`src/rtl/score_pkg.sv`:
```
// Shared types and default sizing for the score sequencer.
package score_pkg;

    localparam int NUM_REQ_DEF   = 4;
    localparam int VAL_W_DEF     = 4;
    localparam int MAX_SCORE_DEF = 99;
    localparam int SCORE_W_DEF   = 7;

    // Sequencer FSM states.
    typedef enum logic [2:0] {
        IDLE,
        CLEAR,
        ARB,
        GRANT,
        PULSE_HI,
        PULSE_LO
    } state_e;

endpackage

```
`src/rtl/rr_arbiter.sv`:
```
// Combinational round-robin arbiter: first set request at or after ptr, wrapping.
module rr_arbiter #(
    parameter int NUM_REQ = 4,
    parameter int PTR_W   = 2
) (
    input  logic [NUM_REQ-1:0] req,
    input  logic [PTR_W-1:0]   ptr,
    output logic [NUM_REQ-1:0] grant,
    output logic               valid
);

    // Two passes: indices from ptr upward, then the wrapped indices below ptr.
    always_comb begin
        grant = '0;
        valid = 1'b0;
        for (int j = 0; j < NUM_REQ; j++) begin
            if (!valid && req[j] && (j >= int'(ptr))) begin
                grant[j] = 1'b1;
                valid    = 1'b1;
            end
        end
        for (int j = 0; j < NUM_REQ; j++) begin
            if (!valid && req[j] && (j < int'(ptr))) begin
                grant[j] = 1'b1;
                valid    = 1'b1;
            end
        end
    end

endmodule

```
`src/rtl/score_sequencer.sv`:
```
// Arbitrates score awards and converts each into single-point toggle pulses
// for an edge-triggered BCD counter, tracking a saturating binary shadow total.
module score_sequencer
    import score_pkg::*;
#(
    parameter int NUM_REQ   = NUM_REQ_DEF,
    parameter int VAL_W     = VAL_W_DEF,
    parameter int MAX_SCORE = MAX_SCORE_DEF,
    parameter int SCORE_W   = SCORE_W_DEF
) (
    input  logic                     clk,
    input  logic                     reset,
    input  logic                     gameStart,
    input  logic                     gameOver,
    input  logic [NUM_REQ-1:0]       hitReq,
    input  logic [NUM_REQ*VAL_W-1:0] hitValue,
    output logic [NUM_REQ-1:0]       hitAck,
    output logic                     scoreToggle,
    output logic                     scoreClear,
    output logic [SCORE_W-1:0]       shadowScore,
    output logic                     busy,
    output logic                     saturated
);

    localparam int PTR_W = (NUM_REQ > 1) ? $clog2(NUM_REQ) : 1;

    state_e               state_q, state_d;
    logic [PTR_W-1:0]     rr_ptr_q, rr_ptr_d;
    logic [NUM_REQ-1:0]   grant_q, grant_d;
    logic [VAL_W-1:0]     remaining_q, remaining_d;
    logic [SCORE_W-1:0]   shadow_q, shadow_d;
    logic                 sat_q, sat_d;
    logic [NUM_REQ-1:0]   hit_ack_q, hit_ack_d;
    logic                 toggle_q, toggle_d;
    logic                 clear_q, clear_d;
    logic                 busy_q, busy_d;

    logic [NUM_REQ-1:0]   arb_grant;
    logic                 arb_valid;
    logic [VAL_W-1:0]     sel_value;
    logic [VAL_W-1:0]     capped_value;
    logic [PTR_W-1:0]     next_ptr;

    rr_arbiter #(
        .NUM_REQ (NUM_REQ),
        .PTR_W   (PTR_W)
    ) u_arb (
        .req   (hitReq),
        .ptr   (rr_ptr_q),
        .grant (arb_grant),
        .valid (arb_valid)
    );

    // Point value of the latched grant (grant_q is one-hot, so OR-ing is a mux).
    always_comb begin
        sel_value = '0;
        for (int j = 0; j < NUM_REQ; j++) begin
            if (grant_q[j]) sel_value = sel_value | hitValue[j*VAL_W +: VAL_W];
        end
    end

    // Clip the award to the headroom left below MAX_SCORE so the total never wraps.
    always_comb begin
        int room;
        room = MAX_SCORE - int'(shadow_q);
        if (int'(sel_value) < room) capped_value = sel_value;
        else                        capped_value = VAL_W'(room);
    end

    // Round-robin pointer moves to the requester just after the one granted.
    always_comb begin
        next_ptr = '0;
        for (int j = 0; j < NUM_REQ; j++) begin
            if (grant_q[j]) next_ptr = (j == NUM_REQ - 1) ? '0 : PTR_W'(j + 1);
        end
    end

    // Next-state, datapath updates, and next-state-decoded registered outputs.
    always_comb begin
        state_d     = state_q;
        rr_ptr_d    = rr_ptr_q;
        grant_d     = grant_q;
        remaining_d = remaining_q;
        shadow_d    = shadow_q;

        case (state_q)
            IDLE: begin
                if (gameStart) state_d = CLEAR;
            end
            CLEAR: begin
                state_d = ARB;
            end
            ARB: begin
                if (arb_valid) begin
                    grant_d = arb_grant;
                    state_d = GRANT;
                end
            end
            GRANT: begin
                remaining_d = capped_value;
                rr_ptr_d    = next_ptr;
                state_d     = (capped_value != '0) ? PULSE_HI : ARB;
            end
            PULSE_HI: begin
                // The pulse has already been driven, so it is counted even if
                // the game ends or restarts this cycle.
                shadow_d    = shadow_q + SCORE_W'(1);
                remaining_d = remaining_q - VAL_W'(1);
                state_d     = PULSE_LO;
            end
            PULSE_LO: begin
                state_d = (remaining_q != '0) ? PULSE_HI : ARB;
            end
            default: begin
                state_d = IDLE;
            end
        endcase

        // Game control overrides; in IDLE only gameStart matters, elsewhere gameOver wins.
        if (state_q != IDLE) begin
            if (gameOver) begin
                state_d     = IDLE;
                remaining_d = '0;
            end else if (gameStart) begin
                state_d     = CLEAR;
                remaining_d = '0;
            end
        end

        // Entering CLEAR starts a fresh game: total and arbitration order reset together.
        if (state_d == CLEAR) begin
            shadow_d = '0;
            rr_ptr_d = '0;
        end

        sat_d     = (shadow_d == SCORE_W'(MAX_SCORE));
        hit_ack_d = (state_d == GRANT) ? grant_d : '0;
        toggle_d  = (state_d == PULSE_HI);
        clear_d   = (state_d == CLEAR);
        busy_d    = (state_d == GRANT) || (state_d == PULSE_HI) || (state_d == PULSE_LO);
    end

    // State and output registers with synchronous reset.
    always_ff @(posedge clk) begin
        if (reset) begin
            state_q     <= IDLE;
            rr_ptr_q    <= '0;
            grant_q     <= '0;
            remaining_q <= '0;
            shadow_q    <= '0;
            sat_q       <= 1'b0;
            hit_ack_q   <= '0;
            toggle_q    <= 1'b0;
            clear_q     <= 1'b0;
            busy_q      <= 1'b0;
        end else begin
            state_q     <= state_d;
            rr_ptr_q    <= rr_ptr_d;
            grant_q     <= grant_d;
            remaining_q <= remaining_d;
            shadow_q    <= shadow_d;
            sat_q       <= sat_d;
            hit_ack_q   <= hit_ack_d;
            toggle_q    <= toggle_d;
            clear_q     <= clear_d;
            busy_q      <= busy_d;
        end
    end

    assign hitAck      = hit_ack_q;
    assign scoreToggle = toggle_q;
    assign scoreClear  = clear_q;
    assign shadowScore = shadow_q;
    assign busy        = busy_q;
    assign saturated   = sat_q;

endmodule

```
`config.mk`:
```
export PLATFORM = asap7
export DESIGN_NAME = score_sequencer
export DESIGN_NICKNAME = d
export VERILOG_FILES = /design/src/rtl/score_pkg.sv /design/src/rtl/rr_arbiter.sv /design/src/rtl/score_sequencer.sv
export SDC_FILE = /design/constraint.sdc
export NUM_CORES = 1
export LEC_CHECK = 0
export BUFFER_PORTS_ARGS = -buffer_cell BUFx2_ASAP7_75t_R
export CAP_MARGIN = 40
export CORE_MARGIN = 1.5
export CORE_UTILIZATION = 55
export CORNER = BC
export DETAILED_ROUTE_END_ITERATION = 6
export HOLD_SLACK_MARGIN = 10.0
export PLACE_DENSITY = 0.81
export SYNTH_ARGS = -nofsm -noshare
export SYNTH_HDL_FRONTEND = slang
export SYNTH_SLANG_ARGS = --single-unit
export TNS_END_PERCENT = 1
```
`constraint.sdc`:
```
# times in ps, capacitances in fF
create_clock -name clk -period 296 [get_ports clk]
set_input_delay 74 -clock clk [delete_from_list [all_inputs] [get_ports clk]]
set_output_delay 74 -clock clk [all_outputs]
set_load 5 [all_outputs]
```
### After elaboration in Yosys (flattened, before gate mapping)

Index checks and enable logic that the tools add are counted.

* flip-flop bits (word level): 28
* bits of input ports: 24
* output and inout port bits: 15

* $add $sub $neg: 3
* magnitude comparators: 7
* equal/unequal tests: 10
* muxes and demuxes: 38
* bitwise operators: 4
* reduce and logical (&&, ||, !) cells: 26

Operator list (number)
* $mux W4: 10
* $mux W3: 7
* $pmux W3 S6: 1
* $mux W1: 14
* $mux W7: 2
* $eq A3 B3 Y1 const B: 4
* $logic_and A1 B1 Y1: 12
* $or A4 B4 Y4: 3
* $eq A3 B2 Y1 const B: 3
* $lt A5 B8 Y1: 1
* $pmux W4 S2: 1
* $reduce_bool A4 Y1: 2
* $sub A7 B7 Y8 const A: 1
* $add A7 B1 Y7 const B: 1
* $eq A7 B7 Y1 const B: 1
* $eq A3 B1 Y1 const B: 2
* $logic_not A1 Y1: 6
* $mux W2: 3
* $ge A1 B2 Y1 const A: 2
* $lt A1 B2 Y1 const A: 2
* $reduce_or A2 Y1: 2
* $sub A4 B1 Y4 const B: 1
* $logic_not A3 Y1: 1
* $reduce_bool A3 Y1: 1
* 4 further kinds: 5

### Longest topological paths before layout

* word-level depth: 34
* gate-level depth with buffers: 10

### Cells and area by module

Synthesis repeated with hierarchy kept, for this count alone.

* cell total of the unflattened synthesis: 217
* area, all modules: 26.915 um^2

By module, submodules not included
* score_sequencer: instances 1, cells an instance 196, area each 24.305 um^2
* rr_arbiter: instances 1, cells an instance 21, area each 2.610 um^2

### Worst setup path before layout

OpenSTA, ideal clock, no wires.

* path kind: in2reg
* start: in hitValue[4]
* end: reg rr_ptr_q[0]
* library setup time: 10.1 ps
* arrival: 261.2 ps
* data required time: 285.9 ps
* path slack: 24.8 ps
* stages on the path: 8
* cells stage by stage: AO22x1 > OA33x2 > OR5x2 > AO21x1 > AO21x2 > AO21x2 > BUFx6f > OA211x2

* cells in the longest elaborated chain, start to end: 16

Ends and longest elaborated chain
* start: declaration: line score_sequencer.sv:16 `input logic [NUM_REQ*VAL_W-1:0] hitValue,`
* $or A4 B4 Y4 *: line score_sequencer.sv:58 `if (grant_q[j]) sel_value = sel_value | hitValue[j*VAL_W +: VAL_W];`
* $mux W4 *: line score_sequencer.sv:58
* $or A4 B4 Y4: line score_sequencer.sv:58
* $mux W4 *: line score_sequencer.sv:58
* $or A4 B4 Y4: line score_sequencer.sv:58
* $mux W4 *: line score_sequencer.sv:58
* $lt A5 B8 Y1: line score_sequencer.sv:66 `if (int'(sel_value) < room) capped_value = sel_value;`
* $mux W4 *: line score_sequencer.sv:66
* $reduce_bool A4 Y1 *: line score_sequencer.sv:102 `state_d = (capped_value != '0) ? PULSE_HI : ARB;`
* $mux W3 *: line score_sequencer.sv:102
* $pmux W3 S6 *: line score_sequencer.sv:86 `case (state_q)`
* $mux W3: line score_sequencer.sv:124 `end else if (gameStart) begin`
* $mux W3: line score_sequencer.sv:121 `if (gameOver) begin`
* $mux W3 *: line score_sequencer.sv:120 `if (state_q != IDLE) begin`
* $eq A3 B1 Y1 *: line score_sequencer.sv:131 `if (state_d == CLEAR) begin`
* $reduce_or A2 Y1 (no line) *
* end signal: assignment: line score_sequencer.sv:158 `rr_ptr_q <= rr_ptr_d;`
* end: declaration: line score_sequencer.sv:28 `logic [PTR_W-1:0] rr_ptr_q, rr_ptr_d;`

Every way passes the cells marked *; elsewhere a longest branch is shown, timed or not.
A chain may end at the register's enable or synchronous reset.

### Worst setup path after layout

* start: reg shadow_q[2], in the netlist shadowScore[2]
* end: reg rr_ptr_q[1]

* cells in the longest elaborated chain, start to end: 11

Ends and longest elaborated chain
* start: declaration: line score_sequencer.sv:31 `logic [SCORE_W-1:0] shadow_q, shadow_d;`
* start signal: assignment: line score_sequencer.sv:161 `shadow_q <= shadow_d;`
* $sub A7 B7 Y8 *: line score_sequencer.sv:65 `room = MAX_SCORE - int'(shadow_q);`
* $lt A5 B8 Y1: line score_sequencer.sv:66
* $mux W4 *: line score_sequencer.sv:66
* $reduce_bool A4 Y1 *: line score_sequencer.sv:102
* $mux W3 *: line score_sequencer.sv:102
* $pmux W3 S6 *: line score_sequencer.sv:86
* $mux W3: line score_sequencer.sv:124
* $mux W3: line score_sequencer.sv:121
* $mux W3 *: line score_sequencer.sv:120
* $eq A3 B1 Y1 *: line score_sequencer.sv:131
* $reduce_or A2 Y1 (no line) *

Marks and branches as above.

==> impl_metrics.json <==
{
  "status": "finished clean",
  "worst_pin_slew_ps": 78.13,
  "grt_max_degree": 17,
  "hold_path_class": "input port to flop",
  "tritoncts": "built",
  "first_pass_iters": 3,
  "tns_ps": 0,
  "slew_headroom_pct": 75.58,
  "wl_um": 477,
  "clock_latency_ps": 38,
  "post-dp-hpwl_um": 389.9,
  "swShare_pct": 31.64,
  "cts.path.max_buffers": 2,
  "post-route-period-util_pct": 84.70,
  "grt_pass1_wl_um": 772,
  "synthArstFlopShare_pct": 0,
  "gp_congestion": 0.5150,
  "syn_area_per_cell_um2": 0.1194,
  "start_util_pct": 57.49,
  "drive_gt1_share_pct": 37.96,
  "drv_cap": 0,
  "area_delta_synth_final_pct": 15.90,
  "leakage_nw": 18.57,
  "placed_cell_area_um2": 28.58,
  "ys_ff_latch": 28,
  "intPower_mw": 0.2252,
  "drcViolationCount": 0,
  "post-place-ws_ps": 17.39,
  "ys_seq_area_share_pct": 32.73,
  "critPathLaunchType": "flop",
  "dieArea_um2": 94.75,
  "vias": 1971,
  "hold_depth": 2,
  "vdd_ir_drop_max_v": 0.002979,
  "num_rows": 24,
  "syn-cell-area_um2": 24.95,
  "first_global_vias": 1751,
  "fin_crit_ps": 250.7,
  "synth_nets": 233,
  "hold_buffers": 0,
  "final_cell_area_um2": 28.91,
  "clockRootBuffer": "BUFx2",
  "arrival_ps": 287,
  "fin_nets": 270,
  "routed_via_density": 6.727,
  "required_ps": 332,
  "cp-end-kind": "flop",
  "yosys_warnings": 1,
  "final_common_cell": "BUFx2",
  "post_drt_wl_per_cell_um": 1.628,
  "p_clk_share_pct": 19.3,
  "netlist_instances": 209,
  "final_cell_mix": "41 x BUFx2, 30 x INVx1, 28 x DFFHQNx1, 21 x AO21x1, 12 x AND3x1",
  "synth.distinct_cells": 35,
  "fp.dieH_um": 9.734,
  "clkSlewWorstSetupHoldPaths_ps": 34,
  "finalClockSkew_ps": 4.112,
  "crit_type": "flop to flop",
  "fillCellCount": 254,
  "power.density_mw_per_mm2": 11400,
  "hold_viol": 0,
  "rsz0062_at_grt": "no",
  "antenna_left": 0,
  "sequentialPowerShare_pct": 47.9,
  "coreArea_um2": 43.39,
  "finalSetupViolCount": 0,
  "path_max_fanout": 11,
  "htree_levels": 1,
  "max_freq_mhz": 3988,
  "drt_iter0_markers": 45,
  "cts_setup_buffers": 0,
  "switching_power_mw": 0.1042,
  "slew_viol_final": 0,
  "grt_overflow": 0,
  "numCtsBuffers": 3,
  "clock_sinks": 28,
  "numPlacedInstances": 289,
  "fin_ws_ps": 45.27,
  "r2r_cells": 8,
  "io_buffers": 38,
  "pin_count": 39,
  "instances_no_fill": 293,
  "p_comb_share_pct": 32.8,
  "synth_flop_cell": "DFFHQNx1",
  "grt.total_usage_pct": 5.874,
  "cts.repair.resized": 0,
  "die_w_um": 9.734,
  "n_antenna_cell": 0
}
-- worst max-delay path: stages (launching register included) --
cell      delay (ps)
DFFHQNx1          65
XNOR2x1           23
INVx1             12
AOI21x1            7
OR5x2             40
AO21x1            20
AO21x2            21
AO21x2            27
OA211x2           33
-- cell type report --
| cell class | instances | area [um2] | share of cell area, % |
|---|---|---|---|
| Clock buffer | 4 | 0.3353 | 1.160 |
| Inverter | 34 | 1.575 | 5.446 |
| Multi-Input combinational cell | 140 | 14.58 | 50.43 |
| Sequential cell | 28 | 8.165 | 28.24 |
| Tap cell | 48 | 1.400 | 4.841 |
| Timing Repair Buffer | 39 | 2.858 | 9.884 |
-- metal layers --
metal / wire length, um / part of all wire (%) / track usage [%]
M4: 52 / 11 / 2.808
M7: 0 / 0 / 0
M3: 211 / 44 / 10.96
M5: 15 / 3.1 / 1.388
M6: 0 / 0 / 0
M2: 198 / 42 / 13.36
-- sequential cells by signal, indices dropped and copies added (netlist names) --
signal and count:
scoreClear 1, hitAck 4, rr_ptr_q 2, shadowScore 7
state_q 3, remaining_q 4, grant_q 4, busy 1
scoreToggle 1, saturated 1
-- through the flow --
stage / util [%] / hold WS [ps] / total power, mW
2_1_floorplan: - / 51.04 / 0.2548
3_3_place_gp: 65.86 / 54.36 / 0.2710
3_5_place_dp: 65.86 / 53.99 / 0.2713
4_1_cts: 66.63 / 48.32 / 0.3303
5_1_grt: 66.63 / 48.85 / 0.3395
6_report: 66.63 / 49.03 / 0.3295
-- synthesized netlist by cell type, drive strengths merged (7+ instances only) --
cell type | number | area [um2]
NOR2 | 9 | 0.7873
NAND2 | 10 | 0.8748
OA21 | 10 | 1.021
INV | 34 | 1.575
AND2 | 11 | 0.9623
OR3 | 7 | 0.6124
AO22 | 8 | 1.050
AND3 | 12 | 1.050
BUF | 7 | 0.6269
AND4 | 11 | 1.123
DFFHQN | 28 | 8.165
AO21 | 23 | 2.041
OA211 | 9 | 1.050
-- path summary, 6_finish.rpt --
path                          to  slack [ps]           start
setup / recovery     rr_ptr_q[1]          45  shadowScore[2]
hold / removal        grant_q[1]          49           reset
setup reg to reg     rr_ptr_q[1]          45  shadowScore[2]
hold reg to reg   shadowScore[2]          57  shadowScore[1]
-- cells by family after synthesis --
group / count (synthesis) / share of synthesized area, %
xor+xnor: 5 / 3.273
flops: 28 / 32.73
compound gates: 67 / 30.22
buf+inv: 41 / 8.825
simple gates: 68 / 24.96
-- power groups by stage --
stage | combinational (mW) | sequential (mW) | clock, mW
floorplan | 0.0922 | 0.163 | 0
global placement | 0.108 | 0.163 | 0
detailed placement | 0.108 | 0.163 | 0
CTS | 0.108 | 0.158 | 0.0645
global route | 0.113 | 0.158 | 0.0681
finish | 0.108 | 0.158 | 0.0637
(Power assumes the default switching activity.)
